==> src/rtl/approx_prod_accumulator.sv <==
// approx_prod_accumulator
//   Streaming dot-product accumulator placed after the unsigned 8x8 approximate
//   multipliers. Sums up to LEN products per vector, adds a constant BIAS with
//   every accepted term to offset the multipliers' mean underestimation, and
//   hands the result downstream over a valid/ready handshake.
//
// Ports
//   clk        rising-edge clock
//   rst_n      asynchronous active-low reset
//   in_valid   product beat valid
//   in_ready   accumulator can accept a beat
//   in_prod    unsigned product (PROD_W bits)
//   in_last    beat closes the vector (qualified by in_valid)
//   out_valid  result valid, held until accepted
//   out_ready  downstream accepts the result
//   out_sum    accumulated sum including bias (ACC_W bits)
//   out_count  number of terms summed (1..LEN)
//   out_sat    saturation (SAT=1) or carry-out wrap (SAT=0) occurred in the vector
module approx_prod_accumulator #(
  parameter int unsigned PROD_W = 16,
  parameter int unsigned ACC_W  = 24,
  parameter int unsigned LEN    = 8,
  parameter int unsigned BIAS   = 0,
  parameter int unsigned SAT    = 1,
  localparam int unsigned CW    = $clog2(LEN + 1)
) (
  input  logic              clk,
  input  logic              rst_n,
  input  logic              in_valid,
  output logic              in_ready,
  input  logic [PROD_W-1:0] in_prod,
  input  logic              in_last,
  output logic              out_valid,
  input  logic              out_ready,
  output logic [ACC_W-1:0]  out_sum,
  output logic [CW-1:0]     out_count,
  output logic              out_sat
);

  typedef enum logic {
    ST_ACC  = 1'b0,
    ST_DONE = 1'b1
  } state_t;

  state_t           state_q, state_d;
  logic [ACC_W-1:0] acc_q, acc_d;
  logic [CW-1:0]    cnt_q, cnt_d;
  logic             flag_q, flag_d;
  logic             in_ready_q, in_ready_d;
  logic             out_valid_q, out_valid_d;

  logic [ACC_W:0]   term;
  logic [ACC_W:0]   nxt;
  logic [CW-1:0]    cnt_inc;

  always_comb begin
    term    = {{(ACC_W + 1 - PROD_W){1'b0}}, in_prod} + (ACC_W + 1)'(BIAS);
    nxt     = {1'b0, acc_q} + term;
    cnt_inc = cnt_q + 1'b1;

    state_d     = state_q;
    acc_d       = acc_q;
    cnt_d       = cnt_q;
    flag_d      = flag_q;
    in_ready_d  = in_ready_q;
    out_valid_d = out_valid_q;

    case (state_q)
      ST_ACC: begin
        if (in_valid && in_ready_q) begin
          // A saturated accumulator stays all-ones: any further nonzero term
          // carries out again, and a zero term leaves it unchanged.
          if (nxt[ACC_W]) begin
            flag_d = 1'b1;
            acc_d  = (SAT != 0) ? '1 : nxt[ACC_W-1:0];
          end else begin
            acc_d  = nxt[ACC_W-1:0];
          end
          cnt_d = cnt_inc;
          // in_last on the LEN-th beat is a single closure.
          if (in_last || (32'(cnt_inc) == LEN)) begin
            state_d     = ST_DONE;
            in_ready_d  = 1'b0;
            out_valid_d = 1'b1;
          end
        end
      end
      ST_DONE: begin
        if (out_valid_q && out_ready) begin
          state_d     = ST_ACC;
          acc_d       = '0;
          cnt_d       = '0;
          flag_d      = 1'b0;
          in_ready_d  = 1'b1;
          out_valid_d = 1'b0;
        end
      end
    endcase
  end

  always_ff @(posedge clk or negedge rst_n) begin
    if (!rst_n) begin
      state_q     <= ST_ACC;
      acc_q       <= '0;
      cnt_q       <= '0;
      flag_q      <= 1'b0;
      in_ready_q  <= 1'b1;
      out_valid_q <= 1'b0;
    end else begin
      state_q     <= state_d;
      acc_q       <= acc_d;
      cnt_q       <= cnt_d;
      flag_q      <= flag_d;
      in_ready_q  <= in_ready_d;
      out_valid_q <= out_valid_d;
    end
  end

  assign in_ready  = in_ready_q;
  assign out_valid = out_valid_q;
  assign out_sum   = acc_q;
  assign out_count = cnt_q;
  assign out_sat   = flag_q;

endmodule

==> config.mk <==
export PLATFORM = ihp-sg13g2
export DESIGN_NAME = approx_prod_accumulator
export DESIGN_NICKNAME = d
export VERILOG_FILES = /design/src/rtl/approx_prod_accumulator.sv
export SDC_FILE = /design/constraint.sdc
export NUM_CORES = 1
export LEC_CHECK = 0
export BUFFER_PORTS_ARGS = -buffer_cell sg13g2_buf_2
export CAP_MARGIN = 20
export CELL_PAD_IN_SITES_DETAIL_PLACEMENT = 1
export CELL_PAD_IN_SITES_GLOBAL_PLACEMENT = 2
export CORE_ASPECT_RATIO = 0.7
export CORE_MARGIN = 20
export CORE_UTILIZATION = 34
export CTS_CLUSTER_SIZE = 8
export DETAILED_ROUTE_END_ITERATION = 8
export PLACE_DENSITY_LB_ADDON = 0.1
export SYNTH_ARGS = -nofsm -noshare
export SYNTH_HDL_FRONTEND = slang
export SYNTH_SLANG_ARGS = --single-unit
export TNS_END_PERCENT = 5
==> constraint.sdc <==
create_clock -name clk -period 2.64 [get_ports clk]
set_input_delay 0.792 -clock clk [delete_from_list [all_inputs] [get_ports clk]]
set_output_delay 0.792 -clock clk [all_outputs]
set_load 0.01 [all_outputs]
Word level (Yosys, flattened, before mapping)
Index checks and enable logic that the tools add are counted.

Add/subtract/negate cells: 2. Equal/unequal tests: 5. Mux-type cells: 22. Bitwise logic cells: 1. Reduce and logical (&&, ||, !) cells: 6.

Operator list (number): $mux W24 (3); $pmux W24 S2 (1); $add A24 B16 Y25 (1); $mux W1 (11); $mux W4 (2); $pmux W1 S2 (4); $pmux W4 S2 (1); $ne A2 B2 Y1 const B (3); $reduce_and A3 Y1 (2); $add A4 B1 Y4 const B (1); $eq A4 B4 Y1 const B (1); $logic_and A1 B1 Y1 (2); $ne A2 B1 Y1 const B (1); $reduce_and A2 Y1 (1); $logic_or A1 B1 Y1 (1); $not A1 Y1 (1).

Flip-flop bits (word level): 32. Input bits: 21. Word-level logic and storage cells: 42.

Longest topological paths before layout
Gate-level depths: netlist (run 1).

Word-level depth: 6. Depth in mapped cells: 10. Depth with buffers taken out: 9.

Least setup slack after synthesis (run 1)
No wires, ideal clock.

Path type: input-to-reg. Start point: input in_prod[1]. End point: register acc_q[18] (netlist: out_sum[18]). Library setup time: 0.117 ns. Arrival time: 2.106 ns. Path slack: 0.417 ns. Stages: 10. Buffers on the path: 1. Cell sequence: a22oi_1 nor4_2 nor2_1 a221oi_1 a221oi_1 nand3b_1 or2_1 buf_4 o21ai_1 a21o_1.

Cells in the longest elaborated chain, start to end: 4.

Ends and longest elaborated chain: start: declaration (line 31) `input logic [PROD_W-1:0] in_prod,`; $add A24 B16 Y25 (line 58) `nxt = {1'b0, acc_q} + term;`; $mux W24 (line 73) `if (nxt[ACC_W]) begin`; $mux W24 (line 70) `if (in_valid && in_ready_q) begin`; $pmux W24 S2 (line 68) `case (state_q)`; end signal: assignment (line 104) `acc_q <= '0;`; end signal: assignment (line 111) `acc_q <= acc_d;`; end: declaration (line 46) `logic [ACC_W-1:0] acc_q, acc_d;`.

No other way between the ends. The select of a mux whose other input is x is not followed. A chain may end at the register's enable or synchronous reset.

Worst setup path after layout (run 1)
Start point: input in_prod[1]. End point: register acc_q[4] (netlist: out_sum[4]).

The elaborated chain is that of the path after synthesis.

==> results, run 1 <==
- The finished cells cover 4510 sq um.
- The die covers 21800 sq um.
- The CTS buffer count is 9.
- The area of the core is 10600 sq um.
- For this run, the detailed router's first-pass iteration total came to 4.
- The part of the cycle the worst path needs is 85.0%.
- The worst register-to-register path has a depth of 9.
- The critical path starts at in_prod[1].
- The count of inserted tapcells is 0.
- The total length of routed wires is 9060 um.
- The count of different cell masters after synthesis is 28.
- The data required time at the worst endpoint is 2.73 ns.
- The die height is 130 um.
- Dividing the detail-routed wire length by the instance count gives 26.5 um.
- The final period demand of the worst path is 2.24 ns.
- The via count of the first global-routing pass is 2319.
- The setup check on the worst reg-to-reg path leaves a slack of 0.79 ns.
- In the final layout, the share of cells above drive strength 1 is 18.4%.
- The highest net fanout along the worst path is 8.
- For the pin with the worst max-slew slack, the measured transition is 0.301 ns.
- The count of boundary I/O pins is 52.
- The cell area reported after detailed placement is 4380 sq um.
- The number of warnings issued by yosys is 1.
- Once detail routing completed, the nets flagged for antenna violations numbered 0.
- The overall overflow remaining after global route is 0.
- The TritonCTS sink count is 32.
- The dominant cell type by area after synthesis is dfrbpq_1.
- Setup violations remaining at the end of the flow were counted as 0.
- The peak ir drop on the vdd network is 2.45 mV.
- Power spread over the standard cell area amounts to 457 nW/um^2.
- The max-slew headroom at the worst pin is 88.0%.
- Compared with the post-synthesis result, the final layout area differs by 15.8%.
- The TritonCTS clock tree is done.
- The critical path arrival is 2.34 ns.
- The basic-gate share of the synthesized area counting and, or, nand and nor cells is 28.4%.
- Row generation in the floorplan step produced 22 rows.
- The compound-cell area share of the yosys netlist is 20.8%.
- The cell chosen for the clock root is buf_4.
- The run finished with clean final reports.
- The number of H-tree branching levels is 3.
- Buffers added to address setup during post-CTS repair amount to 0.
- The congestion estimate from routability-driven global placement came to 0.504.
- The hold buffer count at cts is 0.
- The post-route clock skew is 0.00605 ns.
- The multi-input combinational cells in the finished layout cover a total of 2200 sq um.
- Setup repair after global routing left no endpoint under its margin.
- The terminating pin of the worst hold path is out_sum[23].
- In the post-synthesis netlist, the biggest area contributors are dfrbpq_1 (40%), o21ai_1 (8.1%), nor2_1 (7.4%).
- Across the whole layout, storage elements account for 1570 sq um.
- The commonest cells after synthesis are nor2_1 (40), o21ai_1 (35), nand2_1 (34).
- The post-synthesis average cell area is 14.1 sq um.
- For the final routed database, the setup TNS stands at 0 ns.
- The hold violation count in the final report is 0.
- The HPWL after detailed placement is 7220 um.
- The element type at the critical path end is a flip-flop.
- The layout has 776 filler cells.
- The synthesized net count is 297.
- The most instantiated flip-flop cell in the synthesis netlist is dfrbpq_1.
- The instance count along the most critical hold path is 2.
- The max-fanout violation count is 0.
- The insertion delay of the later-clocked pin in the worst-skew pair is 0.22 ns.
- Yosys instantiated no cell more often than nor2_1.
- In this run the critical register-to-register path is captured at out_sum[4].
- After detailed routing, the number of remaining DRC violations is 0.
- The number of max-slew violations in the final report was 0.
- In the global route stage, overall resource usage came out at 5.95%.
- The share of synthesized area in the top cell type comes to 40.2%.
- Once the clock tree was built, the resizer swapped 0 gates to a different size.
- In this run, synthesis produced a sequential element count of 32.
- The leakage component of the power is 368 nW.
- The ratio of routed vias to standard cells is 6.01.
- Sequential elements use 40.2% of the synthesized area.
- The count of buffers from port buffering is 51.
- The count of routing violations after the opening detailed-route iteration is 71.
- The path type of the worst min-delay path is flip-flop to flip-flop.
- For this run, the top clock speed supported by timing is 0.446 GHz.
- After the last flow step, the layout net total stands at 365.
- Once the floorplan was initialized, standard cells occupied 36.7% of the core.
- The maximum number of pins on one net before global-route repair is 9.
- The cell area that synthesis handed to floorplanning was 3900 sq um.
- The wire length of the first global-routing pass is 14500 um.
- The number of inserted diodes is 0.
- In this run the horizontal extent of the chip is 168 um.
- The initial antenna violation count was 0.
- The routed layout has 2055 vias.
- Of the total synthesized cell area, the portion taken by XOR and XNOR cells is 6.70%.
- The clock input transition at the sequential cells of the worst setup and hold paths is 0.04 ns.
- The clock passes through at most 2 buffers.
- The reg-to-reg startpoint is out_sum[1].
- In the synthesized netlist, the number of instances is 276.
- The worst setup path is of the input port to flip-flop kind.
- The largest family of logic cells by synthesized area is simple AND/OR/NAND/NOR gates.
- The worst setup path is launched from an input port.
- Across the run, the number of max-cap violations was 0.
- The multiplexer share of the synthesized area is 0.465%.
- In this run the most critical hold path is launched from out_sum[23].
layout by cell type (no fill, tap or decap):
master	n
buf_4	9
xor2_1	9
a22oi_1	12
nand3_1	10
nor4_1	1
nand2_1	34
nor2_1	40
nand2b_1	5
and4_1	1
and3_1	5
nor4_2	2
a221oi_1	5
nor3_1	3
or3_1	2
or2_1	8
mux2_1	1
a21oi_1	14
nor2b_1	3
buf_1	14
nand4_1	3
and2_1	10
buf_2	52
dfrbpq_1	32
nand3b_1	2
xnor2_1	9
a21o_1	13
inv_1	8
o21ai_1	35
worst max-delay path by stage:
stage	endpoint	depth (start not counted)
5_1_grt	out_sum[4]	10
6_report	out_sum[4]	10
4_1_cts	out_sum[4]	10
3_5_place_dp	out_sum[6]	10
2_1_floorplan	out_sum[18]	10
3_3_place_gp	out_sum[14]	11
stage by stage:
stage	setup WS (ns)	hold WS [ns]	util, %	total power, mW	cells
2_1_floorplan	0.417	0.297	-	1.53	276
3_3_place_gp	0.155	0.297	41.3	1.84	333
3_5_place_dp	0.121	0.299	41.3	1.85	333
4_1_cts	0.347	0.310	42.5	2.09	342
5_1_grt	0.194	0.326	42.5	2.22	342
6_report	0.397	0.303	42.5	2.06	342
area by class of cell:
| type | count | area share [%] |
|---|---|---|
| Multi-Input combinational cell | 227 | 48.7 |
| Sequential cell | 32 | 34.7 |
| Timing Repair Buffer | 66 | 12.7 |
| Clock buffer | 9 | 2.89 |
| Inverter | 8 | 0.965 |
registers in the layout, summed over array words and instances (netlist names):
name / cells
out_valid: 1
in_ready: 1
out_sat: 1
out_sum: 24
out_count: 4
state_q: 1
cells by family after synthesis:
group           after synthesis
simple gates                129
compound gates               79
flops                        32
xor+xnor                     18
buf+inv                      17
mux                           1
routing by layer:
| metal | routed length, um | vias to the layer above | track usage, % | part of all wire, % |
|---|---|---|---|---|
| Metal1 | - | 1118 | - | - |
| Metal2 | 4510 | 929 | 13.7 | 50 |
| Metal3 | 4530 | 8 | 10.5 | 50 |
| Metal4 | 16 | 0 | 0 | 0.18 |
| Metal5 | 0 | - | 0 | 0 |
where the power goes:
part	internal [mW]	switching (mW)	total, mW
logic	0.346	0.441	0.787
registers	0.897	0.141	1.04
clock network	0.124	0.114	0.238
total	1.37	0.696	2.06
critical path: stages:
cell      delay [ns]
buf_2           0.07
a22oi_1         0.11
nor4_2          0.19
nor2_1          0.10
a221oi_1        0.23
a221oi_1        0.23
nand3b_1        0.19
or2_1           0.20
buf_1           0.17
o21ai_1         0.06
(Power assumes the default switching activity.)
==> inputs of run 2 (changes only) <==
--- a/config.mk
+++ b/config.mk
@@ -11,7 +11,7 @@
 export CELL_PAD_IN_SITES_GLOBAL_PLACEMENT = 2
 export CORE_ASPECT_RATIO = 0.7
 export CORE_MARGIN = 20
-export CORE_UTILIZATION = 34
+export CORE_UTILIZATION = 31
 export CTS_CLUSTER_SIZE = 8
 export DETAILED_ROUTE_END_ITERATION = 8
 export PLACE_DENSITY_LB_ADDON = 0.1
==> constraint.sdc (replaced) <==
create_clock -name clk -period 1.9 [get_ports clk]
set_input_delay 0.57 -clock clk [delete_from_list [all_inputs] [get_ports clk]]
set_output_delay 0.57 -clock clk [all_outputs]
set_load 0.01 [all_outputs]
==> run 2 against run 1 <==
Net effect: worst setup slack worse by 0.37 ns; clock power up 36%; critical path depth up 4; highest routed layer unchanged.
==> results, run 2 (same netlist as run 1, synthesis figures left out) <==
- The run finished with clean final reports.
- The total setup violations reported at the end of the flow is 0 (unchanged).
- The via count is 2238 (+8.9%).
- CTS placed an instance of buf_4 at the clock tree root.
- The number of max-slew violations in the final report is 0 (unchanged).
- In the layout the commonest cells are buf_2 (58), buf_1 (51), nor2_1 (39), o21ai_1 (35), nand2_1 (34).
- The final design area excluding fillers is 4960 sq um (+9.8%).
- The total Metal4 wirelength after detailed routing came to 137 um (+760%).
- The clock input transition at the sequential cells of the worst setup and hold paths is 0.04 ns (about the same).
- The total power of the final layout is 3.00 mW (+46%).
- The post-route clock skew came to 0.00422 ns (-0.00183 ns).
- The instance count along the most critical hold path was 2 (unchanged).
- The count of buffers from port buffering is 51 (unchanged).
- In this run the critical register-to-register path is launched from out_sum[1].
- The overall overflow remaining after global route came to 0 (unchanged).
- The element type at the critical path end is a flip-flop.
- The area of the core came to 12100 sq um (+14%).
- The width of the die came to 174 um (+3.6%).
- The total negative setup slack was 0 ns (unchanged).
- From synthesis to final layout, the design area changed by 27.1%.
- The die height is 134 um (+3.3%).
- TritonCTS built the clock tree.
- The TritonCTS sink count is 32 (unchanged).
- The hold violation count in the final report is 0 (unchanged).
- The max-slew headroom at the worst pin is 87.3% (-0.73 points).
- The leakage component of the power came to 429 nW (+17%).
- The initial antenna violation count came to 0 (unchanged).
- The cell count after placement was 377 (+13%).
- The via count of the first global-routing pass was 2525 (+8.9%).
- The slew of the pin with the lowest slew margin came to 0.319 ns (+0.0183 ns).
- The share of layout cells above drive strength 1 is 19.8% (+1.4 points).
- The ratio of routed vias to standard cells came to 5.75 (-4.3%).
- The critical path arrival is 1.98 ns (-0.36 ns).
- The remaining antenna violation count is 0 (unchanged).
- The final cell utilization of the core came to 40.9% (-1.6 points).
- The hold buffer count at cts is 0 (unchanged).
- The routed design could run at a clock period as short as 1.87 ns.
- The path type of the worst min-delay path is flip-flop to flip-flop.
- The count of unresolved DRC violations after routing is 0 (unchanged).
- The insertion delay of the later-clocked pin in the worst-skew pair came to 0.22 ns (about the same).
- The maximum number of pins on one net before global-route repair is 9 (unchanged).
- The end of the worst register-to-register path is out_sum[20].
- The worst-case register-to-register setup slack is 0.18 ns (-0.61 ns).
- The cell count of the worst reg-to-reg path is 13 (+4).
- The wire length of the first global-routing pass is 15600 um (+7.9%).
- The max-cap check violation count is 0 (unchanged).
- The count of boundary I/O pins is 52 (unchanged).
- The count of routing violations after the opening detailed-route iteration is 101 (+42%).
- The count of inserted tapcells is 0 (unchanged).
- Tracing the worst setup path back leads to its startpoint at in_prod[1].
- The number of detailed-routing iterations run before antenna repair came to 4 (unchanged).
- The HPWL after detailed placement is 7990 um (+11%).
- The initial cell density of the core is 32.2% (-4.5 points).
- After detailed routing, no signal wire sits above Metal4.
- The worst slack at placement is -0.224 ns (-0.345 ns).
- The part of the cycle the worst path needs is 98.4%.
- The number of H-tree branching levels was 3 (unchanged).
- The clock tree buffer depth was 2 (unchanged).
- The startpoint type of the worst setup path is an input port.
- The routed wire length per instance was 25.1 um (-5.3%).
- The number of core rows is 24 (+9.1%).
- The peak ir drop on the vdd network is 11.0 mV (+350%).
- The classification of the worst setup path is input port to flip-flop.
- The leading cell type in the layout, fill and taps excluded is buf_2.
- The worst hold path begins at out_sum[23].
- The data required time at the worst endpoint is 2.01 ns (-0.72 ns).
- The total length of routed wires is 9760 um (+7.7%).
- The flip-flop count of the largest register, all copies and words added is 24 (unchanged).
- The final critical-path setup slack is 0.0309 ns (-0.366 ns).
- The placer congestion estimate is 0.516 (+2.4%).
- The highest net fanout along the worst path is 4 (-4).
- The die outline area came to 23300 sq um (+7.0%).
- The max-fanout violation count was 0 (unchanged).
- The final net count is 412 (+13%).
- The Metal2 routed wirelength after detailed routing is 4830 um (+7.0%).
- The cell area reported after detailed placement is 4720 sq um (+7.7%).
- The number of inserted diodes is 0 (unchanged).
- The non-filler instance count after layout was 389 (+14%).
- The power density normalized to cell area is 606 nW/um^2 (+33%).
- The CTS buffer count is 9 (unchanged).
- The worst hold margin is 0.304 ns (+0.000289 ns).
- Setup repair after global routing could not meet its margin everywhere.
- The global-route usage over all layers is 5.86% (-0.094 points).
- The Metal3 wirelength from detailed routing came to 4800 um (+5.8%).
- The timing-limited maximum frequency is 0.535 GHz.
- For hold timing, the worst endpoint is out_sum[23].
run 2: cell types whose count changed in the layout (fill, tap and decap cells not counted), sizes merged:
cell	delta
buf	+47
run 2: final cells by class:
| type | instances | area, sq um |
|---|---|---|
| multi-input cells | 227 | 2220 |
| fillers | 912 | 7150 |
| repair buffers | 113 | 994 |
| flip-flops and latches | 32 | 1570 |
| inverters | 8 | 43.5 |
| clock buffers | 9 | 131 |
run 2: report_power, final:
| part | total, mW | switching, mW | internal (mW) |
|---|---|---|---|
| combinational | 1.24 | 0.666 | 0.570 |
| sequential | 1.44 | 0.197 | 1.25 |
| clock | 0.324 | 0.151 | 0.173 |
run 2: worst max-delay path, stage by stage:
cell and delay, ns:
buf_16 0.05, a22oi_1 0.08, nor4_2 0.19, nor2_2 0.07
a221oi_1 0.17, buf_2 0.13, buf_1 0.07, a221oi_1 0.07
buf_2 0.11, nand3b_1 0.11, buf_1 0.09, nand2b_1 0.09
mux2_1 0.12, and2_1 0.07
run 2: per-layer routing:
layer | global-route usage [%] | vias to the layer above
Metal3 | 10.4 | 17
Metal4 | 0 | 0
Metal1 | - | 1217
Metal2 | 13.4 | 1004
Metal5 | 0 | -
run 2: worst max path at each step:
stage	to	cells past startpoint
floorplan	out_sum[18]	10
global placement	out_sum[14]	12
detailed placement	out_sum[14]	12
CTS	out_sum[14]	12
global route	out_sum[20]	14
finish	out_sum[20]	14
run 2: what timing repair did:
item	CTS	global route
endpoints found under the hold margin	0	0
resized for setup	0	11
endpoints found under the setup margin	0	23
setup buffers	0	3
